`src/rtl/opcode_sequencer.sv`:
```
// rtl/opcode_sequencer.sv - program-driven opcode source with valid/ready issue
module opcode_sequencer #(
  parameter int DEPTH = 16,
  parameter int AW    = 4,
  parameter int OP_W  = 4
) (
  input  logic            clk,
  input  logic            rst_n,
  input  logic            prog_we,
  input  logic [AW-1:0]   prog_addr,
  input  logic [OP_W-1:0] prog_data,
  input  logic            start,
  input  logic            stop,
  input  logic            issue_ready,
  output logic [OP_W-1:0] opcode,
  output logic            opcode_valid,
  output logic            busy,
  output logic            done,
  output logic [AW-1:0]   pc
);

  localparam logic [1:0] IDLE    = 2'd0;
  localparam logic [1:0] FETCH   = 2'd1;
  localparam logic [1:0] ISSUE   = 2'd2;
  localparam logic [1:0] DONE_ST = 2'd3;

  localparam logic [OP_W-1:0] OP_NOP  = '0;
  localparam logic [OP_W-1:0] OP_HALT = '1;
  localparam logic [AW-1:0]   LAST_PC = AW'(DEPTH - 1);

  logic [1:0]      state;
  logic [OP_W-1:0] mem [DEPTH];
  logic [OP_W-1:0] cur_word;

  assign cur_word     = mem[pc];
  assign opcode_valid = (state == ISSUE);
  assign busy         = (state != IDLE);
  assign done         = (state == DONE_ST);

  // Program is writable only while idle, so a run always sees a frozen image.
  always_ff @(posedge clk or negedge rst_n) begin
    if (!rst_n) begin
      for (int i = 0; i < DEPTH; i++) mem[i] <= OP_HALT;
    end else if (prog_we && state == IDLE) begin
      mem[prog_addr] <= prog_data;
    end
  end

  always_ff @(posedge clk or negedge rst_n) begin
    if (!rst_n) begin
      state  <= IDLE;
      pc     <= '0;
      opcode <= '0;
    end else if (stop && state != IDLE) begin
      state <= IDLE;
    end else begin
      case (state)
        IDLE: begin
          if (start && !stop) begin
            state <= FETCH;
            pc    <= '0;
          end
        end
        FETCH: begin
          opcode <= cur_word;
          if (cur_word == OP_HALT) begin
            state <= DONE_ST;
          end else if (cur_word == OP_NOP) begin
            if (pc == LAST_PC) state <= DONE_ST;
            else               pc    <= pc + 1'b1;
          end else begin
            state <= ISSUE;
          end
        end
        ISSUE: begin
          // pc never wraps: the last word ends the run after its transfer.
          if (issue_ready) begin
            if (pc == LAST_PC) begin
              state <= DONE_ST;
            end else begin
              pc    <= pc + 1'b1;
              state <= FETCH;
            end
          end
        end
        default: state <= IDLE;
      endcase
    end
  end

endmodule

```
`config.mk`:
```
export PLATFORM = ihp-sg13g2
export DESIGN_NAME = opcode_sequencer
export DESIGN_NICKNAME = d
export VERILOG_FILES = /design/src/rtl/opcode_sequencer.sv
export SDC_FILE = /design/constraint.sdc
export NUM_CORES = 1
export LEC_CHECK = 0
export BUFFER_PORTS_ARGS = -buffer_cell sg13g2_buf_2
export CORE_MARGIN = 17
export CORE_UTILIZATION = 60
export CTS_BUF_LIST = sg13g2_buf_16
export CTS_CLUSTER_SIZE = 6
export DETAILED_ROUTE_END_ITERATION = 8
export HOLD_SLACK_MARGIN = 0.12
export PLACE_DENSITY_LB_ADDON = 0.25
export SLEW_MARGIN = 20
export SYNTH_ARGS = -nofsm -noshare
export SYNTH_HDL_FRONTEND = slang
export SYNTH_SLANG_ARGS = --single-unit
```
`constraint.sdc`:
```
create_clock -name clk -period 1.65 [get_ports clk]
set_input_delay 0.2475 -clock clk [delete_from_list [all_inputs] [get_ports clk]]
set_output_delay 0.2475 -clock clk [all_outputs]
set_load 0.005 [all_outputs]
```
==> key figures, run 1 <==
Floorplanning
  – Die ar.: 19600 um^2
  – Initial Util: 0.627
  – Well Taps: 0
  – Core area: approximately 11000 um^2
  – Site row count: 27
  – Number of I/O pins: 25
  – Die height: 140 um
  – Width of the die: around 140 um

Timing
  – Fin. max-slew vios: 0
  – Final Hold Vio Count: 0
  – RSZ-0062 raised after global routing: true
  – Setup Skew: 0.00441 ns
  – Setup violations, final: 0
  – Min Tclk post-route: 1.61 ns
  – Total negative slack: 0 ns
  – Max-fanout violation count: 1
  – Slew headroom: 0.871
  – Slew @ Worst Pin: ~0.32 ns
  – Fin crit share: 0.976
  – Max frequency: about 620 MHz

Finish
  – Most common cell after layout, fill and taps aside: dfrbpq_1
  – Final std cells w/o fill: 368
  – Sequential cell area: 3630 um^2
  – Footprint of the multi-input gates: 2780 um^2
  – Area grow syn2layout: 16.5%
  – Fillers: 429
  – Ant. Diodes: 0
  – Commonest non-fill, non-tap cells in the layout: dfrbpq_1 (72), mux2_1 (56), buf_1 (32)
  – Share of layout cells above drive strength 1: 0.166
  – Final #Nets: approximately 380

Worst setup path
  – Critical path peak fanout: 7
  – CP Cell Sequence: buf_4 -> mux4_1 -> nand2b_1 -> nand4_1 -> or4_1 -> o21ai_1 -> nand4_1
  – CP Launch Type: flip-flop
  – Crit end category: flip-flop
  – Kind of critical path: reg2reg
  – CP max stage cell: or4_1
  – Critical path origin: pc[2]
  – Reg-to-reg slack, setup: ~0.040 ns
  – Worst path required time: 1.70 ns
  – CP peak stage delay: 0.32 ns
  – Reg2reg start: pc[2]
  – CP arrival: between 1.5 and 2 ns
  – Worst path most repeated cell: nand4_1

Route
  – # DRC: 0
  – 1st-pass router iterations: 4
  – DRT Wirelength: 11.1 mm
  – DR vias: ~2500
  – Final ANT Viol Nets: 0
  – Routed vias/inst: approximately 6.9
  – DR WL/cell: slightly above 30 um
  – Initial drt markers: about 110

Logic synthesis
  – Seq/Total Area, Yosys: 0.539
  – Synthesized flop and latch total: 74
  – Yosys top cell by area: dfrbpq_1
  – Cell Area, Synth: around 6700 um^2
  – Mean area per synthesized cell: ~23 um^2
  – Synth warn: 1
  – Post-Syn Nets: 308
  – Post-Synthesis Cells: between 200 and 300
  – Top-area cell type share of the netlist area: 0.539
  – Yosys cell types: 30
  – Ranking of synthesized cells by area: dfrbpq_1 (54%), mux2_1 (15%), mux4_1 (7.9%)

CTS
  – Worst-path clk slew: 0.02 ns
  – Clk root buf: buf_16
  – CTS tree: done
  – CTS Hold Bufs: 0
  – Worst-Skew Late Latency: between 0.2 and 0.25 ns
  – Num CTS Buffers: 17
  – H-tree levels: 4
  – CTS sink cnt: 74
  – Maximum clock path buffer count: 2

Run status
  – Outcome: complete, but fails checks
  – Failing checks: fanout limit

Power
  – Lkg Pwr: about 250 nW
  – Peak supply drop: approximately 5 mV
  – Power Density: roughly 860 nW/um^2

Global route
  – Initial antenna violation count: 0
  – Largest net degree at the start of global routing: 17
  – Vias in the first global route: roughly 2600
  – Grt peak-use layer: Metal2
  – GRT Metal4 Usage: 0
  – Global-route wire length before repair: 17.5 mm
  – Total gr overflow: 0
  – GR Util Metal3: 0.139
  – GRT Metal2 Usage: 0.195
  – All-Layer GR Usage: 0.0820

Placed design
  – DP HPWL: between 8 and 9 mm
  – Gp weighted congestion: 0.481
  – Placed Cells: around 340
  – # port buffers: 24

Hold path
  – HP Start: stop
  – Hold crit path type: in2reg

Job
  – Max Cap Violations: 0
[cell type report]
cell class / instances / share of cell area
timing repair buffer: 65 / 0.0736
clock inverter: 6 / 0.00417
clock buffer: 17 / 0.0984
multi-input combinational: 198 / 0.355
sequential: 74 / 0.463
inverter: 8 / 0.00556
[worst max-delay path: cells and delay by family (launching register included)]
kind | cells | cell delay (ns)
compound gates | 1 | 0.12
buf+inv | 1 | 0.17
flops | 1 | 0.21
mux | 1 | 0.17
simple gates | 4 | 0.77
[report_power, final]
part           internal, mW  switching (mW)  total, mW
sequential             3.26           0.249       3.51
combinational         0.700           0.453       1.15
clock                  1.49           0.593       2.09
[timing repair]
action	CTS	global route
setup buffers	0	6
pin swaps	1	4
setup endpoints to repair	1	4
gates resized for setup	1	4
[sequential cells by signal, summed over array words and instances, names as in the netlist]
signal / cells
pc: 4
mem: 64
opcode: 4
state: 2
[path summary, 6_finish.rpt]
kind | cells past startpoint | endpoint
min | 2 | state[0]
max reg2reg | 7 | pc[0]
min in group asynchronous | 1 | mem[56]
max | 7 | pc[0]
max in group asynchronous | 3 | mem[28]
min reg2reg | 2 | mem[51]
[routing by layer]
metal,up-vias,part of all wire,wire length (um)
Metal5,-,0,0
Metal2,1198,0.51,5650
Metal4,0,0.021,236
Metal3,44,0.47,5240
Metal1,1280,-,-
[logic make-up after synthesis]
| family | synth area share |
|---|---|
| muxes | 0.242 |
| DFF | 0.539 |
| and+or+nand+nor | 0.118 |
| AOI/OAI and AO/OA | 0.0521 |
| buffers and inverters | 0.0486 |
[cells in the mapped netlist, drive strengths merged]
library cell,number
a21oi,3
nor2,19
and3,2
a21o,1
nand2,25
or4,1
nor3,3
a221oi,5
dfrbpq,74
o21ai,22
nand3b,1
and2,8
nand4,6
a22oi,3
inv,8
buf,14
mux4,14
nand2b,10
or2,1
nor2b,7
nor4,4
nand3,3
mux2,60
[through the flow]
stage               total power, mW  area, um^2   util  worst slack [ns]  hold slack [ns]
floorplan                      4.31        6720      -             0.211            0.262
finish                         6.75        7840  0.730            0.0397            0.196
detailed placement             4.63        6970  0.649            0.0296            0.280
CTS                            6.74        7770  0.724            0.0167            0.190
global placement               4.60        6970  0.649            0.0368            0.274
global route                   6.98        7840  0.730           -0.0466            0.185
Note: power is estimated with default switching activity, not from simulation.
==> inputs of run 2 (changes only) <==
CTS_CLUSTER_DIAMETER = 200   (was unset)
PLACE_DENSITY = 0.83   (was unset)
PLACE_DENSITY_LB_ADDON = unset   (was 0.25)
==> run 2 against run 1 <==
- non-clock buffer count is 2 lower
- critical path depth increased by 1
- clock power hardly changed
- die area is the same
- clock skew about the same
- power is essentially flat
- clock-buffer cell count stayed put
- the run still ends with fanout limit unresolved
- setup slack better by 0.048 ns
==> key figures, run 2 (synthesized netlist as in run 1, its figures left out) <==
Run status
  – Outcome: complete, but fails checks
  – Failing checks: fanout limit

Hold path
  – Hold crit path type: in2reg

Worst setup path
  – R2r worst-path depth: 8
  – Critical path peak fanout: 8
  – CP Capture Point: pc[3]
  – Reg2reg start: pc[2]
  – CP Launch Type: flip-flop
  – Worst path required time: ~1.7 ns
  – Kind of critical path: reg2reg
  – Reg-to-Reg End: pc[3]
  – Crit end category: flip-flop
  – Critical path origin: pc[2]
  – CP arrival: ~1.6 ns
  – Reg-to-reg slack, setup: about 0.087 ns

Floorplanning
  – Core area: 10700 um^2
  – Number of I/O pins: 25
  – Die ar.: around 20000 um^2
  – Die height: ~140 um
  – Well Taps: 0
  – Initial Util: 0.627
  – Site row count: 27
  – Width of the die: approximately 140 um

Power
  – Internal: approximately 5.4 mW
  – Total chip power: 6.74 mW
  – Logic pwr share: 0.171
  – Sw Share: 0.194
  – Peak supply drop: roughly 7.6 mV
  – Clock share of power: 0.310
  – Reg power frac: 0.519
  – Power Density: about 870 nW/um^2
  – Sw power: roughly 1.3 mW
  – Lkg Pwr: 253 nW

Timing
  – Min Tclk post-route: between 1.5 and 2 ns
  – Max frequency: ~640 MHz
  – Total negative slack: 0 ns
  – Worst hold margin: 0.196 ns
  – Setup Skew: between 0.004 and 0.005 ns
  – Slew headroom: 0.844
  – Fin crit share: 0.947
  – Final Hold Vio Count: 0
  – Slew @ Worst Pin: between 0.3 and 0.4 ns
  – Max-fanout violation count: 1
  – Setup violations, final: 0
  – RSZ-0062 raised after global routing: true
  – PnR worst setup slack: around 0.087 ns
  – Fin. max-slew vios: 0

Finish
  – Ant. Diodes: 0
  – Most common cell after layout, fill and taps aside: dfrbpq_1
  – Core Util, Final: 0.727
  – Area grow syn2layout: 15.9%
  – Final #Nets: roughly 380
  – Commonest non-fill, non-tap cells in the layout: dfrbpq_1 (73), mux2_1 (56), buf_2 (31)
  – Most flop-heavy register: mem
  – Final std cells w/o fill: roughly 370
  – Share of layout cells above drive strength 1: 0.169
  – Largest regs: mem (64), opcode (4), pc (4)
  – Largest register FFs: 64
  – Finished layout cell area: slightly below 8000 um^2

Route
  – DRT Wirelength: 11.8 mm
  – DR WL/cell: ~32 um
  – Initial drt markers: 133
  – Final ANT Viol Nets: 0
  – DR vias: approximately 2600
  – Routed vias/inst: between 7 and 8
  – 1st-pass router iterations: 4
  – # DRC: 0

Job
  – Max Cap Violations: 0

Global route
  – Global-route wire length before repair: between 15 and 20 mm
  – Initial antenna violation count: 0
  – All-Layer GR Usage: 0.0877
  – Vias in the first global route: 2744
  – Largest net degree at the start of global routing: 17
  – Total gr overflow: 0

CTS
  – CTS tree: done
  – Clk root buf: buf_16
  – Num CTS Buffers: 17
  – Worst-path clk slew: approximately 0.020 ns
  – Maximum clock path buffer count: 2
  – Worst-Skew Late Latency: roughly 0.21 ns
  – CTS sink cnt: 74
  – CTS Hold Bufs: 0
  – H-tree levels: 4

Placed design
  – DP Area: ~6900 um^2
  – # port buffers: 24
  – Placed Cells: roughly 340
  – Gp weighted congestion: approximately 0.47
  – DP HPWL: about 8.5 mm
  – DP Worst Slack: roughly 0.016 ns
[run 2: worst min path at each step]
| stage | slack [ns] | to | startpoint | depth (start not counted) |
|---|---|---|---|---|
| after global placement | 0.28 | mem[55] | mem[55] | 2 |
| after floorplan | 0.26 | mem[59] | mem[59] | 2 |
| after CTS | 0.18 | state[0] | stop | 2 |
| after global routing | 0.19 | state[0] | stop | 2 |
| after detailed placement | 0.28 | mem[56] | mem[56] | 2 |
| final | 0.20 | state[0] | stop | 2 |
[run 2: power groups by stage]
stage | logic (mW) | clock network [mW] | registers, mW
3_3_place_gp | 1.06 | 0 | 3.50
3_5_place_dp | 1.09 | 0 | 3.51
4_1_cts | 1.11 | 2.10 | 3.50
5_1_grt | 1.26 | 2.17 | 3.55
6_report | 1.15 | 2.09 | 3.50
2_1_floorplan | 0.900 | 0 | 3.41
[run 2: timing repair]
| item | CTS | global route |
|---|---|---|
| setup buffers | 0 | 5 |
| resized for setup | 1 | 6 |
| setup endpoints to repair | 1 | 4 |
| pin swaps | 0 | 3 |
[run 2: cell type report]
cell class | count | area [um^2]
Sequential cell | 74 | 3630
Fill cell | 405 | 2930
Multi-Input combinational cell | 198 | 2790
Clock buffer | 17 | 771
Timing Repair Buffer | 63 | 528
Inverter | 8 | 43.5
Clock inverter | 6 | 32.7
[run 2: per-layer routing]
layer	wire [um]	global-route usage	part of all wire
Metal2	6200	0.219	0.52
Metal3	5360	0.139	0.45
Metal5	0	0	0
Metal4	282	0.00166	0.024
[run 2: worst max-delay path, cell delays in order, from the launching register on]
cell      delay (ns)
dfrbpq_1        0.21
buf_4           0.15
mux2_2          0.12
mux4_1          0.17
a221oi_1        0.09
buf_2           0.11
or4_1           0.28
buf_1           0.10
a221oi_1        0.16
==> inputs of run 3 (changes only) <==
CELL_PAD_IN_SITES_DETAIL_PLACEMENT = 0   (was unset)
CELL_PAD_IN_SITES_GLOBAL_PLACEMENT = 1   (was unset)
CORE_UTILIZATION = 51   (was 60)
PLACE_DENSITY = 0.8   (was 0.83)
==> run 3 against run 2 <==
- the flow still finishes with violations (fanout limit)
- highest routed layer unchanged
- via count is 4.3% lower
- utilization is 10 points lower
- non-clock buffer count is 4 higher
- critical path type unchanged
==> key figures, run 3 (synthesized netlist as in run 1, its figures left out) <==
Finish
  – Finished layout cell area: 7840 um^2
  – Commonest non-fill, non-tap cells in the layout: dfrbpq_1 (72), mux2_1 (56), buf_1 (36)
  – Area grow syn2layout: 16.6%
  – Ant. Diodes: 0
  – Largest regs: mem (64), opcode (4), pc (4)
  – Footprint of the multi-input gates: 2780 um^2
  – Core Util, Final: 0.626
  – Most flop-heavy register: mem
  – Most common cell after layout, fill and taps aside: dfrbpq_1
  – Final std cells w/o fill: 370
  – Share of layout cells above drive strength 1: 0.159
  – Largest register FFs: between 60 and 70
  – Sequential cell area: around 3600 um^2
  – Fillers: around 580
  – Final #Nets: 380

Timing
  – Total negative slack: 0 ns
  – Final Hold Vio Count: 0
  – Slew @ Worst Pin: approximately 0.33 ns
  – PnR worst setup slack: a little over 0.1 ns
  – Max frequency: approximately 650 MHz
  – Slew headroom: 0.870
  – RSZ-0062 raised after global routing: false
  – Min Tclk post-route: 1.55 ns
  – Max-fanout violation count: 1
  – Fin crit share: 0.939
  – Setup Skew: approximately 0.0067 ns
  – Worst hold margin: just under 0.2 ns
  – Fin. max-slew vios: 0
  – Setup violations, final: 0

Route
  – WL Metal4: around 240 um
  – 1st-pass router iterations: 4
  – Metal2 WL: between 5 and 6 mm
  – Routed vias/inst: slightly below 7
  – DRT Wirelength: 11.3 mm
  – Final ANT Viol Nets: 0
  – # DRC: 0
  – DR vias: 2504
  – Initial drt markers: 156
  – DR WL/cell: slightly above 30 um
  – WL Metal3: approximately 5.3 mm

Floorplanning
  – Initial Util: 0.537
  – Site row count: 29
  – Number of I/O pins: 25
  – Well Taps: 0
  – Die height: ~150 um
  – Core area: around 13000 um^2
  – Width of the die: ~150 um
  – Die ar.: roughly 22000 um^2

Placed design
  – Placed Cells: 343
  – DP Worst Slack: 0.00908 ns
  – # port buffers: 24
  – DP Area: between 6000 and 7000 um^2
  – DP HPWL: ~8.6 mm
  – Gp weighted congestion: 0.468

CTS
  – Maximum clock path buffer count: 2
  – Num CTS Buffers: 17
  – CTS Hold Bufs: 0
  – CTS tree: done
  – CTS sink cnt: 74
  – Worst-path clk slew: about 0.020 ns
  – Clk root buf: buf_16
  – Worst-Skew Late Latency: 0.21 ns
  – H-tree levels: 4

Global route
  – All-Layer GR Usage: 0.0751
  – Largest net degree at the start of global routing: 17
  – Total gr overflow: 0
  – Initial antenna violation count: 0
  – Global-route wire length before repair: approximately 18 mm
  – Vias in the first global route: 2762

Job
  – Max Cap Violations: 0

Worst setup path
  – Kind of critical path: reg2reg
  – Worst path most repeated cell: a221oi_1
  – Worst path top cell family by delay: multiplexers
  – CP arrival: approximately 1.6 ns
  – CP peak stage delay: around 0.27 ns
  – CP bufs+invs: 2
  – CP Cell Sequence: buf_8 -> mux2_2 -> mux4_1 -> a221oi_1 -> or4_1 -> buf_1 -> a221oi_1
  – CP max stage cell: or4_1
  – Worst path required time: 1.73 ns
  – CP Launch Type: flip-flop
  – Crit end category: flip-flop
  – Critical path peak fanout: 8

Power
  – Power Density: 857 nW/um^2
  – Lkg Pwr: roughly 360 nW
  – Total chip power: 6.72 mW
  – Peak supply drop: 15.1 mV

Run status
  – Failing checks: fanout limit
  – Outcome: complete, but fails checks

Hold path
  – Hold crit path type: in2reg
run 3: worst register-to-register path, stage by stage, from the launching register on:
cell,delay [ns]
dfrbpq_2,0.22
buf_8,0.11
mux2_2,0.17
mux4_1,0.21
a221oi_1,0.26
or4_1,0.27
buf_1,0.11
a221oi_1,0.06
run 3: per-layer routing:
metal,up-vias,part of all wire,track usage
Metal5,-,0,0
Metal1,1289,-,-
Metal4,0,0.022,0.000208
Metal2,1169,0.51,0.179
Metal3,46,0.47,0.127
run 3: report_power, final:
| group | internal [mW] | switching [mW] |
|---|---|---|
| Clock | 1.49 | 0.599 |
| Sequential | 3.26 | 0.244 |
| Combinational | 0.688 | 0.438 |
| Total | 5.44 | 1.28 |
run 3: cell type report:
| cell class | count | share of cell area |
|---|---|---|
| sequential | 74 | 0.463 |
| clock buffer | 17 | 0.0983 |
| timing repair buffer | 67 | 0.0743 |
| inverter | 8 | 0.00555 |
| multi-input combinational | 198 | 0.355 |
| clock inverter | 6 | 0.00416 |
run 3: final timing paths:
kind | start | endpoint | slack (ns) | depth (start not counted)
hold reg to reg | mem[55] | mem[55] | 0.28 | 2
min in group asynchronous | rst_n | mem[56] | 0.27 | 1
max in group asynchronous | rst_n | mem[2] | 0.83 | 3
setup / recovery | pc[2] | pc[3] | 0.10 | 7
setup reg to reg | pc[2] | pc[3] | 0.10 | 7
hold / removal | stop | state[0] | 0.19 | 2
run 3: timing repair:
action	in CTS	in global routing
gates resized for setup	2	4
pin swaps	0	3
setup buffers	0	4
setup endpoints to repair	1	6
